This design was run with a modified .lib file in place of the original IHP SG13G2 PDK's. Gate delays, capacitances and power were changed (see the excerpt below), so these are not the results of the original IHP SG13G2. The PDK's .lef, .gds and wire RC files are unchanged.

<file path="src/rtl/uart_tx_8n1.sv">
// 8-N-1 UART transmitter: start bit, 8 data bits LSB-first, stop bit.
// Each bit is held for BIT_PERIOD clocks, and all outputs are registered.
module uart_tx_8n1 #(
   parameter int BIT_PERIOD = 10
) (
   input  logic       clk,
   input  logic       n_rst,
   input  logic [7:0] tx_data,
   input  logic       tx_start,
   output logic       tx_busy,
   output logic       tx_done,
   output logic       serial_out
);

   localparam int CW = (BIT_PERIOD > 1) ? $clog2(BIT_PERIOD) : 1;

   typedef enum logic [1:0] {IDLE, START, DATA, STOP} state_t;

   state_t          r_state;
   logic [CW-1:0]   r_cnt;
   logic [2:0]      r_bit;
   logic [7:0]      r_shift;
   logic            r_busy;
   logic            r_done;
   logic            r_ser;
   logic            w_tick;

   assign w_tick     = (r_cnt == CW'(BIT_PERIOD - 1));
   assign tx_busy    = r_busy;
   assign tx_done    = r_done;
   assign serial_out = r_ser;

   always_ff @(posedge clk or negedge n_rst) begin
      if (!n_rst) begin
         r_state <= IDLE;
         r_cnt   <= '0;
         r_bit   <= '0;
         r_shift <= '0;
         r_busy  <= 1'b0;
         r_done  <= 1'b0;
         r_ser   <= 1'b1;
      end else begin
         r_done <= 1'b0;
         case (r_state)
            IDLE: begin
               r_ser <= 1'b1;
               if (tx_start) begin
                  r_shift <= tx_data;
                  r_state <= START;
                  r_busy  <= 1'b1;
                  r_ser   <= 1'b0;
                  r_cnt   <= '0;
               end
            end
            START: begin
               if (w_tick) begin
                  r_cnt   <= '0;
                  r_state <= DATA;
                  r_ser   <= r_shift[0];
                  r_bit   <= '0;
               end else begin
                  r_cnt <= r_cnt + CW'(1);
               end
            end
            DATA: begin
               if (w_tick) begin
                  r_cnt <= '0;
                  // The line already carries r_shift[0], so the next bit is r_shift[1].
                  if (r_bit == 3'd7) begin
                     r_state <= STOP;
                     r_ser   <= 1'b1;
                  end else begin
                     r_shift <= r_shift >> 1;
                     r_ser   <= r_shift[1];
                     r_bit   <= r_bit + 3'd1;
                  end
               end else begin
                  r_cnt <= r_cnt + CW'(1);
               end
            end
            STOP: begin
               if (w_tick) begin
                  r_cnt   <= '0;
                  r_state <= IDLE;
                  r_busy  <= 1'b0;
                  r_done  <= 1'b1;
                  r_ser   <= 1'b1;
               end else begin
                  r_cnt <= r_cnt + CW'(1);
               end
            end
            default: r_state <= IDLE;
         endcase
      end
   end

endmodule
</file>
<file path="config.mk">
export PLATFORM = ihp-sg13g2
export DESIGN_NAME = uart_tx_8n1
export DESIGN_NICKNAME = d
export VERILOG_FILES = /design/src/rtl/uart_tx_8n1.sv
export SDC_FILE = /design/constraint.sdc
export NUM_CORES = 1
export LEC_CHECK = 0
export BUFFER_PORTS_ARGS = -buffer_cell sg13g2_buf_2
export CAP_MARGIN = 20
export CORE_MARGIN = 17
export CORE_UTILIZATION = 35
export CTS_CLUSTER_SIZE = 7
export DETAILED_ROUTE_END_ITERATION = 12
export LIB_FILES = /design/modified/sg13g2_stdcell_typ_1p20V_25C.lib
export REMOVE_ABC_BUFFERS = 1
export SYNTH_ARGS = -nofsm -noshare
export SYNTH_HDL_FRONTEND = slang
export SYNTH_SLANG_ARGS = --single-unit
</file>
<file path="constraint.sdc">
create_clock -name clk -period 1.18 [get_ports clk]
set_input_delay 0.177 -clock clk [delete_from_list [all_inputs] [get_ports clk]]
set_output_delay 0.177 -clock clk [all_outputs]
set_load 0.02 [all_outputs]
</file>
<file path="ihp-sg13g2_excerpts/config.mk">
# Excerpt of ihp-sg13g2/config.mk
# The design's config.mk overrides what is set with ?=.
export DONT_USE_CELLS += \
sg13g2_lgcp_1 \
sg13g2_sighold \
sg13g2_slgcp_1 \
sg13g2_dfrbp_2
export MIN_ROUTING_LAYER    ?= Metal2
export MAX_ROUTING_LAYER    ?= Metal5
</file>
<file path="ihp-sg13g2_excerpts/tech.lef">
# Excerpt of ihp-sg13g2/lef/sg13g2_tech.lef
LAYER Metal1
  TYPE ROUTING ;
  DIRECTION HORIZONTAL ;
  PITCH 0.42 ;
  WIDTH 0.16 ;
END Metal1
LAYER Metal2
  TYPE ROUTING ;
  DIRECTION VERTICAL ;
  PITCH 0.48 ;
  WIDTH 0.20 ;
END Metal2
LAYER Metal3
  TYPE ROUTING ;
  DIRECTION HORIZONTAL ;
  PITCH 0.42 ;
  WIDTH 0.20 ;
END Metal3
LAYER Metal4
  TYPE ROUTING ;
  DIRECTION VERTICAL ;
  PITCH 0.48 ;
  WIDTH 0.20 ;
END Metal4
LAYER Metal5
  TYPE ROUTING ;
  DIRECTION HORIZONTAL ;
  PITCH 0.42 ;
  WIDTH 0.20 ;
END Metal5
# Excerpt of ihp-sg13g2/lef/sg13g2_stdcell.lef
SITE CoreSite
  CLASS CORE ;
  SIZE 0.48 BY 3.78 ;
END CoreSite
</file>
<file path="ihp-sg13g2_excerpts/setRC.tcl">
# Excerpt of ihp-sg13g2/setRC.tcl
# kohm/um and pF/um, for estimates until the routed wires are extracted.
set_layer_rc -layer Metal2 -resistance 2.53519E-03 -capacitance 1.69121E-04
set_layer_rc -layer Metal3 -resistance 1.54329E-03 -capacitance 1.82832E-04
set_layer_rc -layer Metal4 -resistance 6.31424E-04 -capacitance 1.66454E-04
set_layer_rc -layer Metal5 -resistance 6.84051E-04 -capacitance 8.57431E-05
set_wire_rc -signal -resistance 2.07259E-03 -capacitance 1.73072E-04
set_wire_rc -clock -resistance 2.48603E-03 -capacitance 1.44812E-04
</file>
<file path="ihp-sg13g2_excerpts/modified/cells.lib">
/* modified .lib (not the original values) */
/* Excerpt of the modified library that the flow read. It holds, for a selection of cell families,
   the type with the most total area after synthesis of run 1. It also covers part of the worst
   setup path after layout of run 1. Some of that path's arcs have their delay table, with only the
   index points near the path's slews and loads. Of an arc's conditions, only those that set its
   delay on the path are kept. The other tables are samples, cut to their first index points. Other
   cells, attributes and tables are omitted. */
/* /design/modified/sg13g2_stdcell_typ_1p20V_25C.lib (modified) */
library (sg13g2_stdcell_typ_1p20V_25C) {
  delay_model : table_lookup;
  capacitive_load_unit (1,pf);
  leakage_power_unit : "1pW";
  time_unit : "1ns";
  voltage_unit : "1V";
  nom_voltage : 1.2;
  power_lut_template (POWER_7x7ds1) {
    variable_1 : input_transition_time;
    variable_2 : total_output_net_capacitance;
  }
  lu_table_template (TIMING_DELAY_7x7ds1) {
    variable_1 : input_net_transition;
    variable_2 : total_output_net_capacitance;
  }
  power_lut_template (passive_POWER_7x1ds1) {
    variable_1 : input_transition_time;
  }
  cell (sg13g2_a221oi_1) {
    area : 14.5152;
    cell_leakage_power : 172.063;
    pin (Y) {
      direction : "output";
      function : "!((A1*A2)+(B1*B2)+C1)";
      max_capacitance : 0.3;
      timing () {
        related_pin : "B1";
        timing_sense : negative_unate;
        timing_type : combinational;
        when : "(A1 * !A2 * B2 * !C1)";
        cell_fall (TIMING_DELAY_7x7ds1) {
          index_1 ("0.0186, 0.0966");
          index_2 ("0.001, 0.0234, 0.039");
          values ( \
            "0.0306181, 0.0941638, 0.137335", \
            "0.0517476, 0.122521, 0.165988" \
          );
        }
      }
      internal_power () {
        related_pin : "C1";
        rise_power (POWER_7x7ds1) {
          index_1 ("0.0186, 0.0966, 0.174");
          index_2 ("0.001, 0.0234, 0.039");
          values ( \
            "0.00413554, 0.00448228, 0.00448343", \
            "0.00397654, 0.00421708, 0.00425546", \
            "0.0041259, 0.00422257, 0.00418943" \
          );
        }
      }
    }
    pin (A1) {
      direction : "input";
      capacitance : 0.00287755;
    }
    pin (A2) {
      direction : "input";
      capacitance : 0.0029124;
    }
    pin (B1) {
      direction : "input";
      capacitance : 0.00283679;
    }
    pin (B2) {
      direction : "input";
      capacitance : 0.00292997;
    }
    pin (C1) {
      direction : "input";
      capacitance : 0.00277022;
    }
  }
  cell (sg13g2_and3_1) {
    area : 12.7008;
    cell_leakage_power : 259.592;
    pin (X) {
      direction : "output";
      function : "(A*B*C)";
      max_capacitance : 0.3;
      timing () {
        related_pin : "A";
        timing_sense : positive_unate;
        timing_type : combinational;
        cell_rise (TIMING_DELAY_7x7ds1) {
          index_1 ("0.0186, 0.0966, 0.174");
          index_2 ("0.001, 0.0234, 0.039");
          values ( \
            "0.0620313, 0.114201, 0.144535", \
            "0.083973, 0.136494, 0.167028", \
            "0.0999458, 0.153526, 0.184075" \
          );
        }
      }
    }
    pin (A) {
      direction : "input";
      capacitance : 0.00370215;
    }
    pin (B) {
      direction : "input";
      capacitance : 0.00367104;
    }
    pin (C) {
      direction : "input";
      capacitance : 0.00368282;
    }
  }
  cell (sg13g2_buf_1) {
    area : 7.2576;
    cell_leakage_power : 212.912;
    pin (X) {
      direction : "output";
      function : "A";
      max_capacitance : 0.3;
      timing () {
        related_pin : "A";
        timing_sense : positive_unate;
        timing_type : combinational;
        cell_rise (TIMING_DELAY_7x7ds1) {
          index_1 ("0.0186, 0.0966, 0.174, 0.3294");
          index_2 ("0.001, 0.0234, 0.039, 0.0648");
          values ( \
            "0.0342936, 0.0795673, 0.109635, 0.159265", \
            "0.0572523, 0.102967, 0.133084, 0.182636", \
            "0.0716137, 0.117838, 0.147897, 0.197533", \
            "0.0917065, 0.139866, 0.169868, 0.21928" \
          );
        }
      }
    }
    pin (A) {
      direction : "input";
      capacitance : 0.00325928;
    }
  }
  cell (sg13g2_dfrbpq_1) {
    area : 48.9888;
    cell_leakage_power : 556.462;
    pin (Q) {
      direction : "output";
      function : "IQ";
      max_capacitance : 0.3;
      timing () {
        related_pin : "CLK";
        timing_sense : non_unate;
        timing_type : rising_edge;
        cell_rise (TIMING_DELAY_7x7ds1) {
          index_1 ("0.0186, 0.0966");
          index_2 ("0.001, 0.0234, 0.039");
          values ( \
            "0.132865, 0.188323, 0.225141", \
            "0.164801, 0.220747, 0.257664" \
          );
        }
      }
    }
    pin (CLK) {
      direction : "input";
      capacitance : 0.00409913;
      internal_power () {
        rise_power (passive_POWER_7x1ds1) {
          index_1 ("0.0186, 0.0966, 0.174");
          values ( \
            "0.0127038, 0.0122596, 0.0122899" \
          );
        }
      }
    }
    pin (D) {
      direction : "input";
      capacitance : 0.00210104;
    }
    pin (RESET_B) {
      direction : "input";
      capacitance : 0.00752826;
    }
    ff (IQ,IQN) {
      clear : "RESET_B'";
      clocked_on : "CLK";
      next_state : "D";
    }
  }
  cell (sg13g2_inv_1) {
    area : 5.4432;
    cell_leakage_power : 101.435;
    pin (Y) {
      direction : "output";
      function : "!(A)";
      max_capacitance : 0.3;
      timing () {
        related_pin : "A";
        timing_sense : negative_unate;
        timing_type : combinational;
        cell_rise (TIMING_DELAY_7x7ds1) {
          index_1 ("0.0186, 0.0966, 0.174");
          index_2 ("0.001, 0.0234, 0.039");
          values ( \
            "0.0166574, 0.0687665, 0.103791", \
            "0.0322651, 0.103177, 0.139597", \
            "0.040062, 0.130434, 0.171102" \
          );
        }
      }
    }
    pin (A) {
      direction : "input";
      capacitance : 0.00407178;
    }
  }
  cell (sg13g2_nand2_1) {
    area : 7.2576;
    cell_leakage_power : 86.9328;
    pin (Y) {
      direction : "output";
      function : "!(A*B)";
      max_capacitance : 0.3;
    }
    pin (A) {
      direction : "input";
      capacitance : 0.00357855;
    }
    pin (B) {
      direction : "input";
      capacitance : 0.00369287;
    }
  }
  cell (sg13g2_nand4_1) {
    area : 10.8864;
    pin (Y) {
      direction : "output";
      function : "!(A*B*C*D)";
      max_capacitance : 0.3;
      timing () {
        related_pin : "C";
        timing_sense : negative_unate;
        timing_type : combinational;
        cell_fall (TIMING_DELAY_7x7ds1) {
          index_1 ("0.0966, 0.174");
          index_2 ("0.001, 0.0234");
          values ( \
            "0.13105, 0.358878", \
            "0.153454, 0.391462" \
          );
        }
      }
    }
    pin (A) {
      direction : "input";
      capacitance : 0.00356008;
    }
    pin (B) {
      direction : "input";
      capacitance : 0.00373282;
    }
    pin (C) {
      direction : "input";
      capacitance : 0.00375605;
    }
    pin (D) {
      direction : "input";
      capacitance : 0.00371918;
    }
  }
  cell (sg13g2_nor2_1) {
    area : 7.2576;
    cell_leakage_power : 97.8497;
    pin (Y) {
      direction : "output";
      function : "!(A+B)";
      max_capacitance : 0.3;
      timing () {
        related_pin : "B";
        timing_sense : negative_unate;
        timing_type : combinational;
        cell_rise (TIMING_DELAY_7x7ds1) {
          index_1 ("0.174, 0.3294");
          index_2 ("0.001, 0.0234");
          values ( \
            "0.0890495, 0.297926", \
            "0.110296, 0.371531" \
          );
        }
      }
    }
    pin (A) {
      direction : "input";
      capacitance : 0.00459143;
    }
    pin (B) {
      direction : "input";
      capacitance : 0.00440778;
    }
  }
  cell (sg13g2_nor2b_2) {
    area : 12.7008;
    pin (Y) {
      direction : "output";
      function : "!(A+!B_N)";
      max_capacitance : 0.6;
      timing () {
        related_pin : "B_N";
        timing_sense : positive_unate;
        timing_type : combinational;
        cell_rise (TIMING_DELAY_7x7ds1) {
          index_1 ("0.0186, 0.0966, 0.174");
          index_2 ("0.001, 0.0468");
          values ( \
            "0.0989822, 0.269617", \
            "0.146896, 0.31768", \
            "0.178706, 0.350489" \
          );
        }
      }
    }
    pin (A) {
      direction : "input";
      capacitance : 0.00856419;
    }
    pin (B_N) {
      direction : "input";
      capacitance : 0.00404751;
    }
  }
  cell (sg13g2_o21ai_1) {
    area : 9.072;
    cell_leakage_power : 208.956;
    pin (Y) {
      direction : "output";
      function : "!((A1+A2)*B1)";
      max_capacitance : 0.3;
      timing () {
        related_pin : "A1";
        timing_sense : negative_unate;
        timing_type : combinational;
        cell_rise (TIMING_DELAY_7x7ds1) {
          index_1 ("0.0186, 0.0966, 0.174");
          index_2 ("0.001, 0.0234");
          values ( \
            "0.0862255, 0.288479", \
            "0.122999, 0.330281", \
            "0.14691, 0.366057" \
          );
        }
      }
      internal_power () {
        related_pin : "B1";
        rise_power (POWER_7x7ds1) {
          index_1 ("0.0186, 0.0966");
          index_2 ("0.001, 0.0234");
          values ( \
            "0.00169162, 0.0022046", \
            "0.00153842, 0.00196884" \
          );
        }
      }
    }
    pin (A1) {
      direction : "input";
      capacitance : 0.00461902;
    }
    pin (A2) {
      direction : "input";
      capacitance : 0.00457662;
    }
    pin (B1) {
      direction : "input";
      capacitance : 0.00439719;
    }
  }
  cell (sg13g2_or2_1) {
    area : 9.072;
    cell_leakage_power : 153.959;
    pin (X) {
      direction : "output";
      function : "(A+B)";
      max_capacitance : 0.3;
      timing () {
        related_pin : "A";
        timing_sense : positive_unate;
        timing_type : combinational;
        cell_rise (TIMING_DELAY_7x7ds1) {
          index_1 ("0.0186, 0.0966, 0.174");
          index_2 ("0.001, 0.0234, 0.039");
          values ( \
            "0.0383294, 0.0831919, 0.112726", \
            "0.0636007, 0.108819, 0.13839", \
            "0.079898, 0.125708, 0.15525" \
          );
        }
      }
    }
    pin (A) {
      direction : "input";
      capacitance : 0.00269094;
    }
    pin (B) {
      direction : "input";
      capacitance : 0.00250386;
    }
  }
  cell (sg13g2_xnor2_1) {
    area : 14.5152;
    cell_leakage_power : 206.453;
    pin (Y) {
      direction : "output";
      function : "!(A^B)";
      max_capacitance : 0.3;
      timing () {
        related_pin : "A";
        timing_sense : non_unate;
        timing_type : combinational;
        cell_rise (TIMING_DELAY_7x7ds1) {
          index_1 ("0.0186, 0.0966, 0.174");
          index_2 ("0.001, 0.0234");
          values ( \
            "0.0402531, 0.137947", \
            "0.060634, 0.161751", \
            "0.0732949, 0.182312" \
          );
        }
      }
    }
    pin (A) {
      direction : "input";
      capacitance : 0.00820781;
    }
    pin (B) {
      direction : "input";
      capacitance : 0.00742893;
    }
  }
}
</file>
(results with the modified .lib)
Use of the excerpt's cells after synthesis of run 1
- cells by type (library cell ; count ; total area (um^2)):
    dfrbpq_1 ; 20 ; 979.8
    a221oi_1 ; 9 ; 130.6
    o21ai_1 ; 11 ; 99.8
    nor2_1 ; 13 ; 94.3
    nand2_1 ; 10 ; 72.6
    inv_1 ; 13 ; 70.8
    and3_1 ; 2 ; 25.4
    nor2b_2 ; 2 ; 25.4
    nand4_1 ; 2 ; 21.8
    buf_1 ; 2 ; 14.5
    xnor2_1 ; 1 ; 14.5
    or2_1 ; 1 ; 9.1
    other types (10) ; 26 ; 264.8
    total ; 112 ; 1823.4

Cell delays on the worst setup path of the routed design of run 1
With extracted wires. A load is pins plus wire; the timer also models wire resistance, so a delay can differ from the table's value at that load.
- path type: reg-to-reg
- clock arrival at the launching flip-flop: 0.1345 ns
- arc by arc (library cell ; timing arc ; edges ; wire delay to the input (ns) ; slew at the input (ns) ; load capacitance (pF) ; cell delay (ns)):
    dfrbpq_1 ; CLK->Q ; rise->rise ; 0.0000 ; 0.0333 ; 0.0238 ; 0.1953
    nor2b_2 ; B_N->Y ; rise->rise ; 0.0002 ; 0.0874 ; 0.0258 ; 0.2335
    nand4_1 ; C->Y ; rise->fall ; 0.0003 ; 0.1589 ; 0.0086 ; 0.2291
    nor2_1 ; B->Y ; fall->rise ; 0.0000 ; 0.1850 ; 0.0054 ; 0.1320
    buf_1 ; A->X ; rise->rise ; 0.0001 ; 0.1099 ; 0.0308 ; 0.1196
    a221oi_1 ; B1->Y ; rise->fall ; 0.0004 ; 0.0909 ; 0.0050 ; 0.0626
- arrival: 1.1076 ns
- data required time: 1.2084 ns
- slack: 0.1008 ns

(results with the modified .lib)
==> results by group, run 1 <==
GRT
  – Vias in the first global route: 931
  – GRT Max-Usage Layer: Metal2
  – GR Metal3 Demand/Resource: 7.39%
  – GRT Metal4 Usage: 0%
  – Global-route track usage on Metal2: 9.60%
  – First-pass GRT wire length: 5.16 mm
  – Pin count of the biggest net entering global routing: 9
  – Total track usage: 4.19%
  – GRT overflow: 0
  – Antenna violations before repair: 0

Cells and area
  – Most common cell after layout, fill and taps aside: dfrbpq_1
  – Post-layout nets: 160
  – Most frequent cells in the layout: 20 x dfrbpq_1, 18 x buf_1, 14 x buf_2
  – Share of layout cells above drive strength 1: 14.3%
  – Cell Count, Final, Fillers Out: 147
  – Layout Area Growth over Synthesis: 17.3%
  – Diode count: 0

Placed design
  – Placed cell count: 136
  – Global placer's final weighted congestion: 0.504
  – Port bufs: 13
  – DP HPWL: 2.27 mm

Timing
  – Min Tclk post-route: 1080 ps
  – Max Slew Vio Count: 0
  – Final period utilization: 91.5%
  – Setup violators final: 0
  – Skew final: 4.43 ps
  – Sum Neg Setup Slack: 0 ps
  – Pins over their fanout limit: 0
  – Achievable Freq: 0.927 GHz
  – Worst-margin pin slew: 213 ps
  – Hold Fails Final Rpt: 0
  – Slew Limit Headroom: 91.5%

Setup path
  – CP startpoint kind: flip-flop
  – WP buf/inv: 1
  – Top delay family on crit path: simple AND/OR/NAND/NOR gates
  – Crit Path Class: flip-flop to flip-flop
  – Critical path's slowest cell: nor2b_2
  – Crit path largest cell delay: 230 ps
  – Critical path arrival: 1110 ps
  – Crit path max fanout: 7
  – FF-to-FF path depth: 5
  – CP cell instances: nor2b_2, nand4_1, nor2_1, buf_1, a221oi_1
  – Worst endpoint required time: 1210 ps
  – Worst setup EP type: flip-flop
  – Stages on worst setup path: 5

Die
  – Core area: 4870 um^2
  – Die Area: 11,300 um^2
  – Row count: 18
  – TAP cells: 0
  – Die height: 106 um
  – Initial Util: 37.5%
  – I/O Pins: 14
  – Die Wd: 106 um

Route
  – WL/cell: 20.9 um
  – Metal4 WL: 48 um
  – DR WL Metal3: 1.46 mm
  – Wire length on Metal2: 1.57 mm
  – DRT iter0 DRCs: 63
  – Number of vias per cell: 6.15
  – Detailed Routing Iterations Pass 1: 4
  – Vias: 904
  – Drc violations: 0
  – Routed Antenna Nets: 0
  – Drt total wl: 3.07 mm

Yosys
  – Avg Cell Area, Syn: 16.3 um^2
  – Post-synth cell types: 22
  – Top-area cell type share of the netlist area: 53.7%
  – Post-Syn Instances: 112
  – #FFs+latches synth: 20
  – Synth Cell Area: 1820 um^2
  – Part of the Yosys area used for sequential elements: 53.7%
  – Ys Warns: 1
  – Synth area leader: dfrbpq_1
  – Top cells by area, synth: dfrbpq_1 54%, a221oi_1 7.2%, o21ai_1 5.5%

Clock tree
  – Setup Buffers After CTS: 0
  – Clock buffer depth: 2
  – Clock Sinks: 20
  – Root Buffer: buf_4
  – H-tree levels: 2
  – # resized after CTS: 0
  – CTS tree: built
  – Hold_buf cts: 0
  – Clock-pin slew on the worst setup and hold paths: 30 ps
  – Cts bufs inserted: 5
  – Worst-Skew Late Latency: 130 ps

Outcome
  – Status: finished, final reports clean

Power
  – Worst vdd ir: 5750 uV
  – Pwr/cell area: 629 nW/um^2
  – P_leak: 0.258 uW
  – Final Total Pwr: 1340 uW

Flow run
  – Max cap viols: 0

Hold path
  – Hold path depth: 3
  – Tightest Hold Check Type: input port to flip-flop
==> path summary, 6_finish.rpt <==
check / from / to / slack, ps
max in group asynchronous: n_rst / r_shift[3]$_DFFE_PN0P_ / 710
hold reg to reg: r_shift[7]$_DFFE_PN0P_ / r_shift[6]$_DFFE_PN0P_ / 240
min in group asynchronous: n_rst / r_shift[6]$_DFFE_PN0P_ / 220
setup reg to reg: r_cnt[3]$_DFFE_PN0P_ / r_shift[1]$_DFFE_PN0P_ / 100
setup / recovery: r_cnt[3]$_DFFE_PN0P_ / r_shift[1]$_DFFE_PN0P_ / 100
hold / removal: tx_data[0] / r_shift[0]$_DFFE_PN0P_ / 200
==> layout make-up <==
class,count,area [um^2]
clock buffer,5,72.6
fill,311,2730
inverter,13,70.8
multi-input combinational,77,758
sequential,20,980
timing repair buffer,32,258
==> tightest hold or removal path, delay by kind of cell <==
family | cells | cell delay, ps
and+or+nand+nor | 1 | 40
AOI/OAI and AO/OA | 1 | 40
buffers and inverters | 1 | 40
==> layer usage <==
layer   share of wire [%]  vias up
Metal2                 51      405
Metal1                  -      480
Metal4                1.6        0
Metal5                  0        -
Metal3                 47       19
==> cells by family (layout without fill, tap and decap cells) <==
family / after synthesis / in the layout / share of synthesized area [%]
AND/OR/NAND/NOR: 46 / 46 / 22.0
buffers and inverters: 15 / 50 / 4.68
flip-flops: 20 / 20 / 53.7
AO/OA/AOI/OAI: 29 / 29 / 18.0
XOR/XNOR: 2 / 2 / 1.59
==> registers in the layout (all words and copies together) (netlist names) <==
name,count
r_state,2
serial_out,1
r_cnt,4
r_shift,8
tx_busy,1
r_bit,3
tx_done,1
==> metrics by stage <==
| stage | utilization (%) | hold slack (ps) | setup WS, ps | area (um^2) |
|---|---|---|---|---|
| 2_1_floorplan | - | 226 | 7.51 | 1810 |
| 3_3_place_gp | 41.5 | 235 | 134 | 2020 |
| 4_1_cts | 43.0 | 199 | 66.8 | 2090 |
| 6_report | 44.0 | 204 | 101 | 2140 |
| 3_5_place_dp | 41.5 | 235 | 81.2 | 2020 |
| 5_1_grt | 44.0 | 202 | -17.6 | 2140 |
==> cell usage after synthesis (all sizes together) <==
master	n
and3	2
nand4	2
a221oi	9
inv	13
nor2b	5
nand3b	2
xnor2	1
a21oi	3
a22oi	3
dfrbpq	20
o21ai	11
xor2	1
nor2	13
and2	1
nor3	3
a21o	3
nand3	3
buf	2
or2	1
nand2	10
nand2b	4
==> power breakdown <==
group / internal (uW) / switching [uW]
Sequential: 997 / 0
Combinational: 8.90 / 15.9
Clock: 138 / 184
Power figures use the tool's default switching activity.
==> run 2, diff against run 1 <==
--- a/config.mk
+++ b/config.mk
@@ -8,7 +8,7 @@
 export BUFFER_PORTS_ARGS = -buffer_cell sg13g2_buf_2
 export CAP_MARGIN = 20
 export CORE_MARGIN = 17
-export CORE_UTILIZATION = 35
+export CORE_UTILIZATION = 31
 export CTS_CLUSTER_SIZE = 7
 export DETAILED_ROUTE_END_ITERATION = 12
 export LIB_FILES = /design/modified/sg13g2_stdcell_typ_1p20V_25C.lib
(results with the modified .lib)
==> run 2 against run 1 <==
Total power about the same. Non-clock buffer count unchanged. Critical path type unchanged. Die area up 8.7%. Fmax down 0.73%.
==> results by group, run 2 (synthesis gave the netlist of run 1 again) <==
Die
  – TAP cells: 0 (unchanged)
  – Initial Util: 33.3% (-4.2 points)
  – Die Wd: 111 um (+4.3%)
  – Core area: 5480 um^2 (+13%)
  – I/O Pins: 14 (unchanged)
  – Die Area: 12,300 um^2 (+8.7%)
  – Die height: 111 um (+4.3%)
  – Row count: 19 (+1)

Cells and area
  – Register Area: 980 um^2 (unchanged)
  – Diode count: 0 (unchanged)
  – Most common cell after layout, fill and taps aside: dfrbpq_1
  – Most frequent cells in the layout: 20 x dfrbpq_1, 17 x buf_1, 15 x buf_2
  – Cell Count, Final, Fillers Out: 147 (unchanged)
  – Post-Layout Inst Area: 2140 um^2 (about the same)
  – Number of flip-flops in the largest register: 8 (unchanged)
  – Multi-input gate area: 758 um^2 (unchanged)
  – # fillers: 351 (+13%)
  – Largest regs: r_shift x8, r_cnt x4, r_bit x3
  – Post-layout nets: 160 (unchanged)
  – Share of layout cells above drive strength 1: 15.0% (+0.68 points)
  – Layout Area Growth over Synthesis: 17.4% (about the same)
  – Register name with the most flops: r_shift
  – Final core utilization: 39.1% (-4.9 points)

Clock tree
  – Clock Sinks: 20 (unchanged)
  – CTS tree: built
  – Root Buffer: buf_4
  – Hold_buf cts: 0 (unchanged)
  – Clock buffer depth: 2 (unchanged)
  – Cts bufs inserted: 5 (unchanged)
  – H-tree levels: 2 (unchanged)
  – Worst-Skew Late Latency: 130 ps (about the same)
  – Clock-pin slew on the worst setup and hold paths: 30 ps (about the same)

Setup path
  – Top delay family on crit path: simple AND/OR/NAND/NOR gates
  – Worst setup EP type: flip-flop
  – CP startpoint kind: flip-flop
  – Crit path largest cell delay: 240 ps (about the same)
  – Crit path max fanout: 7 (unchanged)
  – CP cell instances: nor2b_2, nand4_1, nor2_1, buf_1, a221oi_1
  – WP buf/inv: 1 (unchanged)
  – Critical path's slowest cell: nor2b_2
  – Critical path arrival: 1110 ps (about the same)
  – Crit Path Class: flip-flop to flip-flop
  – Worst endpoint required time: 1210 ps (about the same)

Timing
  – Worst-margin pin slew: 226 ps (+13.0 ps)
  – Pins over their fanout limit: 0 (unchanged)
  – Achievable Freq: 0.920 GHz (-0.73%)
  – Final period utilization: 92.1% (+0.67 points)
  – Hold Fails Final Rpt: 0 (unchanged)
  – Worst hold margin: 207 ps (+2.13 ps)
  – Setup violators final: 0 (unchanged)
  – Max Slew Vio Count: 0 (unchanged)
  – Min Tclk post-route: 1090 ps (+7.93 ps)
  – Slew Limit Headroom: 91.0% (-0.52 points)
  – Skew final: 4.70 ps (+0.269 ps)

Flow run
  – Max cap viols: 0 (unchanged)

Outcome
  – Status: finished, final reports clean

GRT
  – Vias in the first global route: 885 (-4.9%)
  – Pin count of the biggest net entering global routing: 9 (unchanged)
  – Total track usage: 3.70% (-0.49 points)
  – Antenna violations before repair: 0 (unchanged)
  – GRT overflow: 0 (unchanged)
  – First-pass GRT wire length: 5.04 mm (-2.4%)

Hold path
  – Tightest Hold Check Type: input port to flip-flop

Power
  – P_leak: 0.318 uW (+23%)
  – Pwr/cell area: 628 nW/um^2 (about the same)
  – Worst vdd ir: 2830 uV (-51%)
  – Final Total Pwr: 1350 uW (about the same)

Route
  – WL/cell: 21.6 um (+3.5%)
  – Detailed Routing Iterations Pass 1: 4 (unchanged)
  – Drt total wl: 3.18 mm (+3.5%)
  – DRT iter0 DRCs: 43 (-32%)
  – Vias: 916 (+1.3%)
  – Routed Antenna Nets: 0 (unchanged)
  – Drc violations: 0 (unchanged)
  – Number of vias per cell: 6.23 (+1.3%)

Placed design
  – Dpl cell area: 2020 um^2 (about the same)
  – Global placer's final weighted congestion: 0.468 (-7.1%)
  – Placed cell count: 136 (unchanged)
  – Port bufs: 13 (unchanged)
  – DP HPWL: 2.40 mm (+5.5%)
==> run 2: final timing paths <==
path | startpoint | endpoint | slack [ps] | cells after the start
worst min register to register | r_shift[4]$_DFFE_PN0P_ | r_shift[3]$_DFFE_PN0P_ | 240 | 2
max in group asynchronous | n_rst | r_cnt[2]$_DFFE_PN0P_ | 710 | 2
min in group asynchronous | n_rst | r_bit[0]$_DFFE_PN0P_ | 220 | 1
worst max-delay path | r_cnt[3]$_DFFE_PN0P_ | r_shift[1]$_DFFE_PN0P_ | 90 | 5
worst max register to register | r_cnt[3]$_DFFE_PN0P_ | r_shift[1]$_DFFE_PN0P_ | 90 | 5
worst min-delay path | tx_data[7] | r_shift[7]$_DFFE_PN0P_ | 210 | 3
==> run 2: repair_timing <==
action,4_1_cts,5_1_grt
hold endpoints to repair,0,0
resized for setup,0,0
setup buffers,0,6
endpoints found under the setup margin,0,10
==> run 2: layout make-up <==
cell class | count | share of cell area, %
multi-input cells | 77 | 35.4
repair buffers | 32 | 12.1
inverters | 13 | 3.31
flip-flops and latches | 20 | 45.8
clock buffers | 5 | 3.39
==> run 2: report_power, final <==
part,switching [uW],internal (uW)
combinational,16.5,8.92
clock,184,138
sequential,0,997
total,201,1140
==> run 2: per-stage QoR <==
stage | setup TNS, ps | worst slack [ps]
final | 0 | 92.9
after detailed placement | 0 | 83.6
after global placement | 0 | 122
after CTS | 0 | 64.3
after global routing | -7.43 | -4.31
after floorplan | 0 | 7.51
==> run 2: tightest hold or removal path, delay by kind of cell <==
kind | cells | cell delay [ps]
AND/OR/NAND/NOR | 1 | 50
buffers and inverters | 1 | 40
AO/OA/AOI/OAI | 1 | 50
==> run 2: layer usage <==
metal	global-route usage (%)	routed length, um	up-vias
Metal1	-	-	478
Metal4	0	132	2
Metal3	5.87	1410	40
Metal5	0	5	-
Metal2	9.35	1640	396
==> run 3, diff against run 2 <==
--- a/config.mk
+++ b/config.mk
@@ -7,11 +7,12 @@
 export LEC_CHECK = 0
 export BUFFER_PORTS_ARGS = -buffer_cell sg13g2_buf_2
 export CAP_MARGIN = 20
-export CORE_MARGIN = 17
-export CORE_UTILIZATION = 31
+export CORE_AREA = 17 17 80 83
 export CTS_CLUSTER_SIZE = 7
 export DETAILED_ROUTE_END_ITERATION = 12
+export DIE_AREA = 0 0 97 100
 export LIB_FILES = /design/modified/sg13g2_stdcell_typ_1p20V_25C.lib
+export PLACE_DENSITY = 0.71
 export REMOVE_ABC_BUFFERS = 1
 export SYNTH_ARGS = -nofsm -noshare
 export SYNTH_HDL_FRONTEND = slang
(results with the modified .lib)
==> run 3 against run 2 <==
Register-to-register slack gained 30 ps. Fmax increased by 3.0%. Clock-buffer cell count is the same. Utilization is 16 points higher. Final area decreased by 3.1%. Total power shrank 5.6%. Clock skew barely moved. Setup slack improved by 31 ps. Critical endpoint is now r_shift[5]$_DFFE_PN0P_. Largest cell class unchanged. Largest power group unchanged.
==> results by group, run 3 (synthesis gave the netlist of run 1 again) <==
Clock tree
  – Root Buffer: buf_2
  – Clock Sinks: 20 (unchanged)
  – Hold_buf cts: 0 (unchanged)
  – Clock buffer depth: 2 (unchanged)
  – H-tree levels: 2 (unchanged)
  – Worst-Skew Late Latency: 140 ps (about the same)
  – CTS tree: built
  – # resized after CTS: 0 (unchanged)
  – Cts bufs inserted: 5 (unchanged)
  – Setup Buffers After CTS: 0 (unchanged)
  – Clock-pin slew on the worst setup and hold paths: 50 ps (+20 ps)

Timing
  – Setup violators final: 0 (unchanged)
  – RSZ-0062 raised after global routing: no
  – Min Tclk post-route: 1060 ps (-31.4 ps)
  – Sum Neg Setup Slack: 0 ps (unchanged)
  – Slew Limit Headroom: 91.0% (about the same)
  – Skew final: 4.74 ps (+0.0434 ps)
  – Max Slew Vio Count: 0 (unchanged)
  – Hold Fails Final Rpt: 0 (unchanged)
  – Achievable Freq: 0.947 GHz (+3.0%)
  – Final period utilization: 89.5% (-2.7 points)
  – Worst hold margin: 201 ps (-6.04 ps)
  – Worst-margin pin slew: 225 ps (-0.969 ps)
  – Pins over their fanout limit: 0 (unchanged)

Hold path
  – Hold path depth: 3 (unchanged)
  – Tightest Hold Check Type: input port to flip-flop

Cells and area
  – Most frequent cells in the layout: 20 x dfrbpq_1, 19 x buf_2, 13 x inv_1, 13 x nor2_1, 13 x buf_1
  – Layout Area Growth over Synthesis: 13.8%
  – Number of flip-flops in the largest register: 8 (unchanged)
  – Register name with the most flops: r_shift
  – Share of layout cells above drive strength 1: 14.8% (-0.18 points)
  – Diode count: 0 (unchanged)
  – Post-layout nets: 155 (-3.1%)
  – Most common cell after layout, fill and taps aside: dfrbpq_1
  – Largest regs: r_shift x8, r_cnt x4, r_bit x3

Setup path
  – Top delay family on crit path: simple AND/OR/NAND/NOR gates
  – Critical path arrival: 1090 ps (-20 ps)
  – CP startpoint kind: flip-flop
  – Critical path's slowest cell: dfrbpq_1
  – WP buf/inv: 2 (+1)
  – Worst endpoint required time: 1220 ps (about the same)
  – CP most frequent cell: buf_1
  – FF-to-FF path depth: 6 (+1)
  – CP cell instances: nor2b_2, buf_1, nand4_1, nor2_1, buf_1, a221oi_1
  – Crit path max fanout: 7 (unchanged)
  – Stages on worst setup path: 6 (+1)
  – Worst setup EP type: flip-flop
  – Crit path largest cell delay: 200 ps (-40 ps)
  – Crit Path Class: flip-flop to flip-flop

Placed design
  – Port bufs: 13 (unchanged)
  – Global placer's final weighted congestion: 0.493 (+5.4%)
  – DP HPWL: 2.26 mm (-5.7%)

Route
  – Number of vias per cell: 6.36 (+2.1%)
  – DR WL Metal3: 1.38 mm (-1.6%)
  – Drc violations: 0 (unchanged)
  – Detailed Routing Iterations Pass 1: 4 (unchanged)
  – Drt total wl: 2.91 mm (-8.5%)
  – WL/cell: 20.5 um (-5.2%)
  – Top Metal Used: Metal4
  – DRT iter0 DRCs: 40 (-7.0%)
  – Wire length on Metal2: 1.44 mm (-12%)
  – Metal4 WL: 89 um (-33%)
  – Vias: 903 (-1.4%)
  – Routed Antenna Nets: 0 (unchanged)

Die
  – Die height: 100 um (-9.7%)
  – Initial Util: 48.3% (+15 points)
  – Die Wd: 97 um (-12%)
  – Row count: 16 (-3)
  – Die Area: 9700 um^2 (-21%)
  – I/O Pins: 14 (unchanged)
  – TAP cells: 0 (unchanged)
  – Core area: 3770 um^2 (-31%)

GRT
  – Vias in the first global route: 896 (+1.2%)
  – Total track usage: 4.77% (+1.1 points)
  – Antenna violations before repair: 0 (unchanged)
  – GRT overflow: 0 (unchanged)
  – First-pass GRT wire length: 4.89 mm (-3.0%)
  – Pin count of the biggest net entering global routing: 9 (unchanged)

Power
  – Worst vdd ir: 5920 uV (+110%)
  – P_leak: 0.164 uW (-48%)
  – Pwr/cell area: 612 nW/um^2 (-2.6%)

Flow run
  – Max cap viols: 0 (unchanged)

Outcome
  – Status: finished, final reports clean
run 3: metrics by stage:
step	std cells	cell area [um^2]	setup slack, ps	power [uW]	utilization, %
final	142	2080	124	1270	55.0
after global routing	142	2080	0.299	1310	55.0
after CTS	140	2060	91.6	1280	54.6
after detailed placement	135	2020	97.0	1030	53.4
after global placement	135	2020	144	1030	53.4
after floorplan	110	1810	7.51	1010	-
run 3: power by group:
group          switching, uW  internal (uW)  total, uW
clock                    177           75.5        253
combinational           15.9           8.90       24.8
sequential                 0            993        993
run 3: path summary, 6_finish.rpt:
| check | startpoint | endpoint | slack, ps |
|---|---|---|---|
| min | tx_data[7] | r_shift[7]$_DFFE_PN0P_ | 200 |
| max | r_cnt[3]$_DFFE_PN0P_ | r_shift[5]$_DFFE_PN0P_ | 120 |
| min reg2reg | r_shift[2]$_DFFE_PN0P_ | r_shift[1]$_DFFE_PN0P_ | 250 |
| max in group asynchronous | n_rst | r_shift[3]$_DFFE_PN0P_ | 710 |
| min in group asynchronous | n_rst | r_shift[5]$_DFFE_PN0P_ | 220 |
| max reg2reg | r_cnt[3]$_DFFE_PN0P_ | r_shift[5]$_DFFE_PN0P_ | 120 |
run 3: final cells by class:
cell class,instances,area [um^2]
sequential,20,980
inverter,13,70.8
multi-input combinational,77,758
timing repair buffer,27,221
fill,215,1700
clock buffer,5,45.4
run 3: worst reg2reg max path: stages (launching register included):
cell and delay, ps:
dfrbpq_1 200, nor2b_2 200, buf_1 80, nand4_1 180
nor2_1 110, buf_1 120, a221oi_1 60
run 3: routing by layer:
layer / vias to the layer above / track usage (%)
Metal5: - / 0
Metal1: 466 / -
Metal2: 421 / 11.9
Metal3: 16 / 7.75
Metal4: 0 / 0
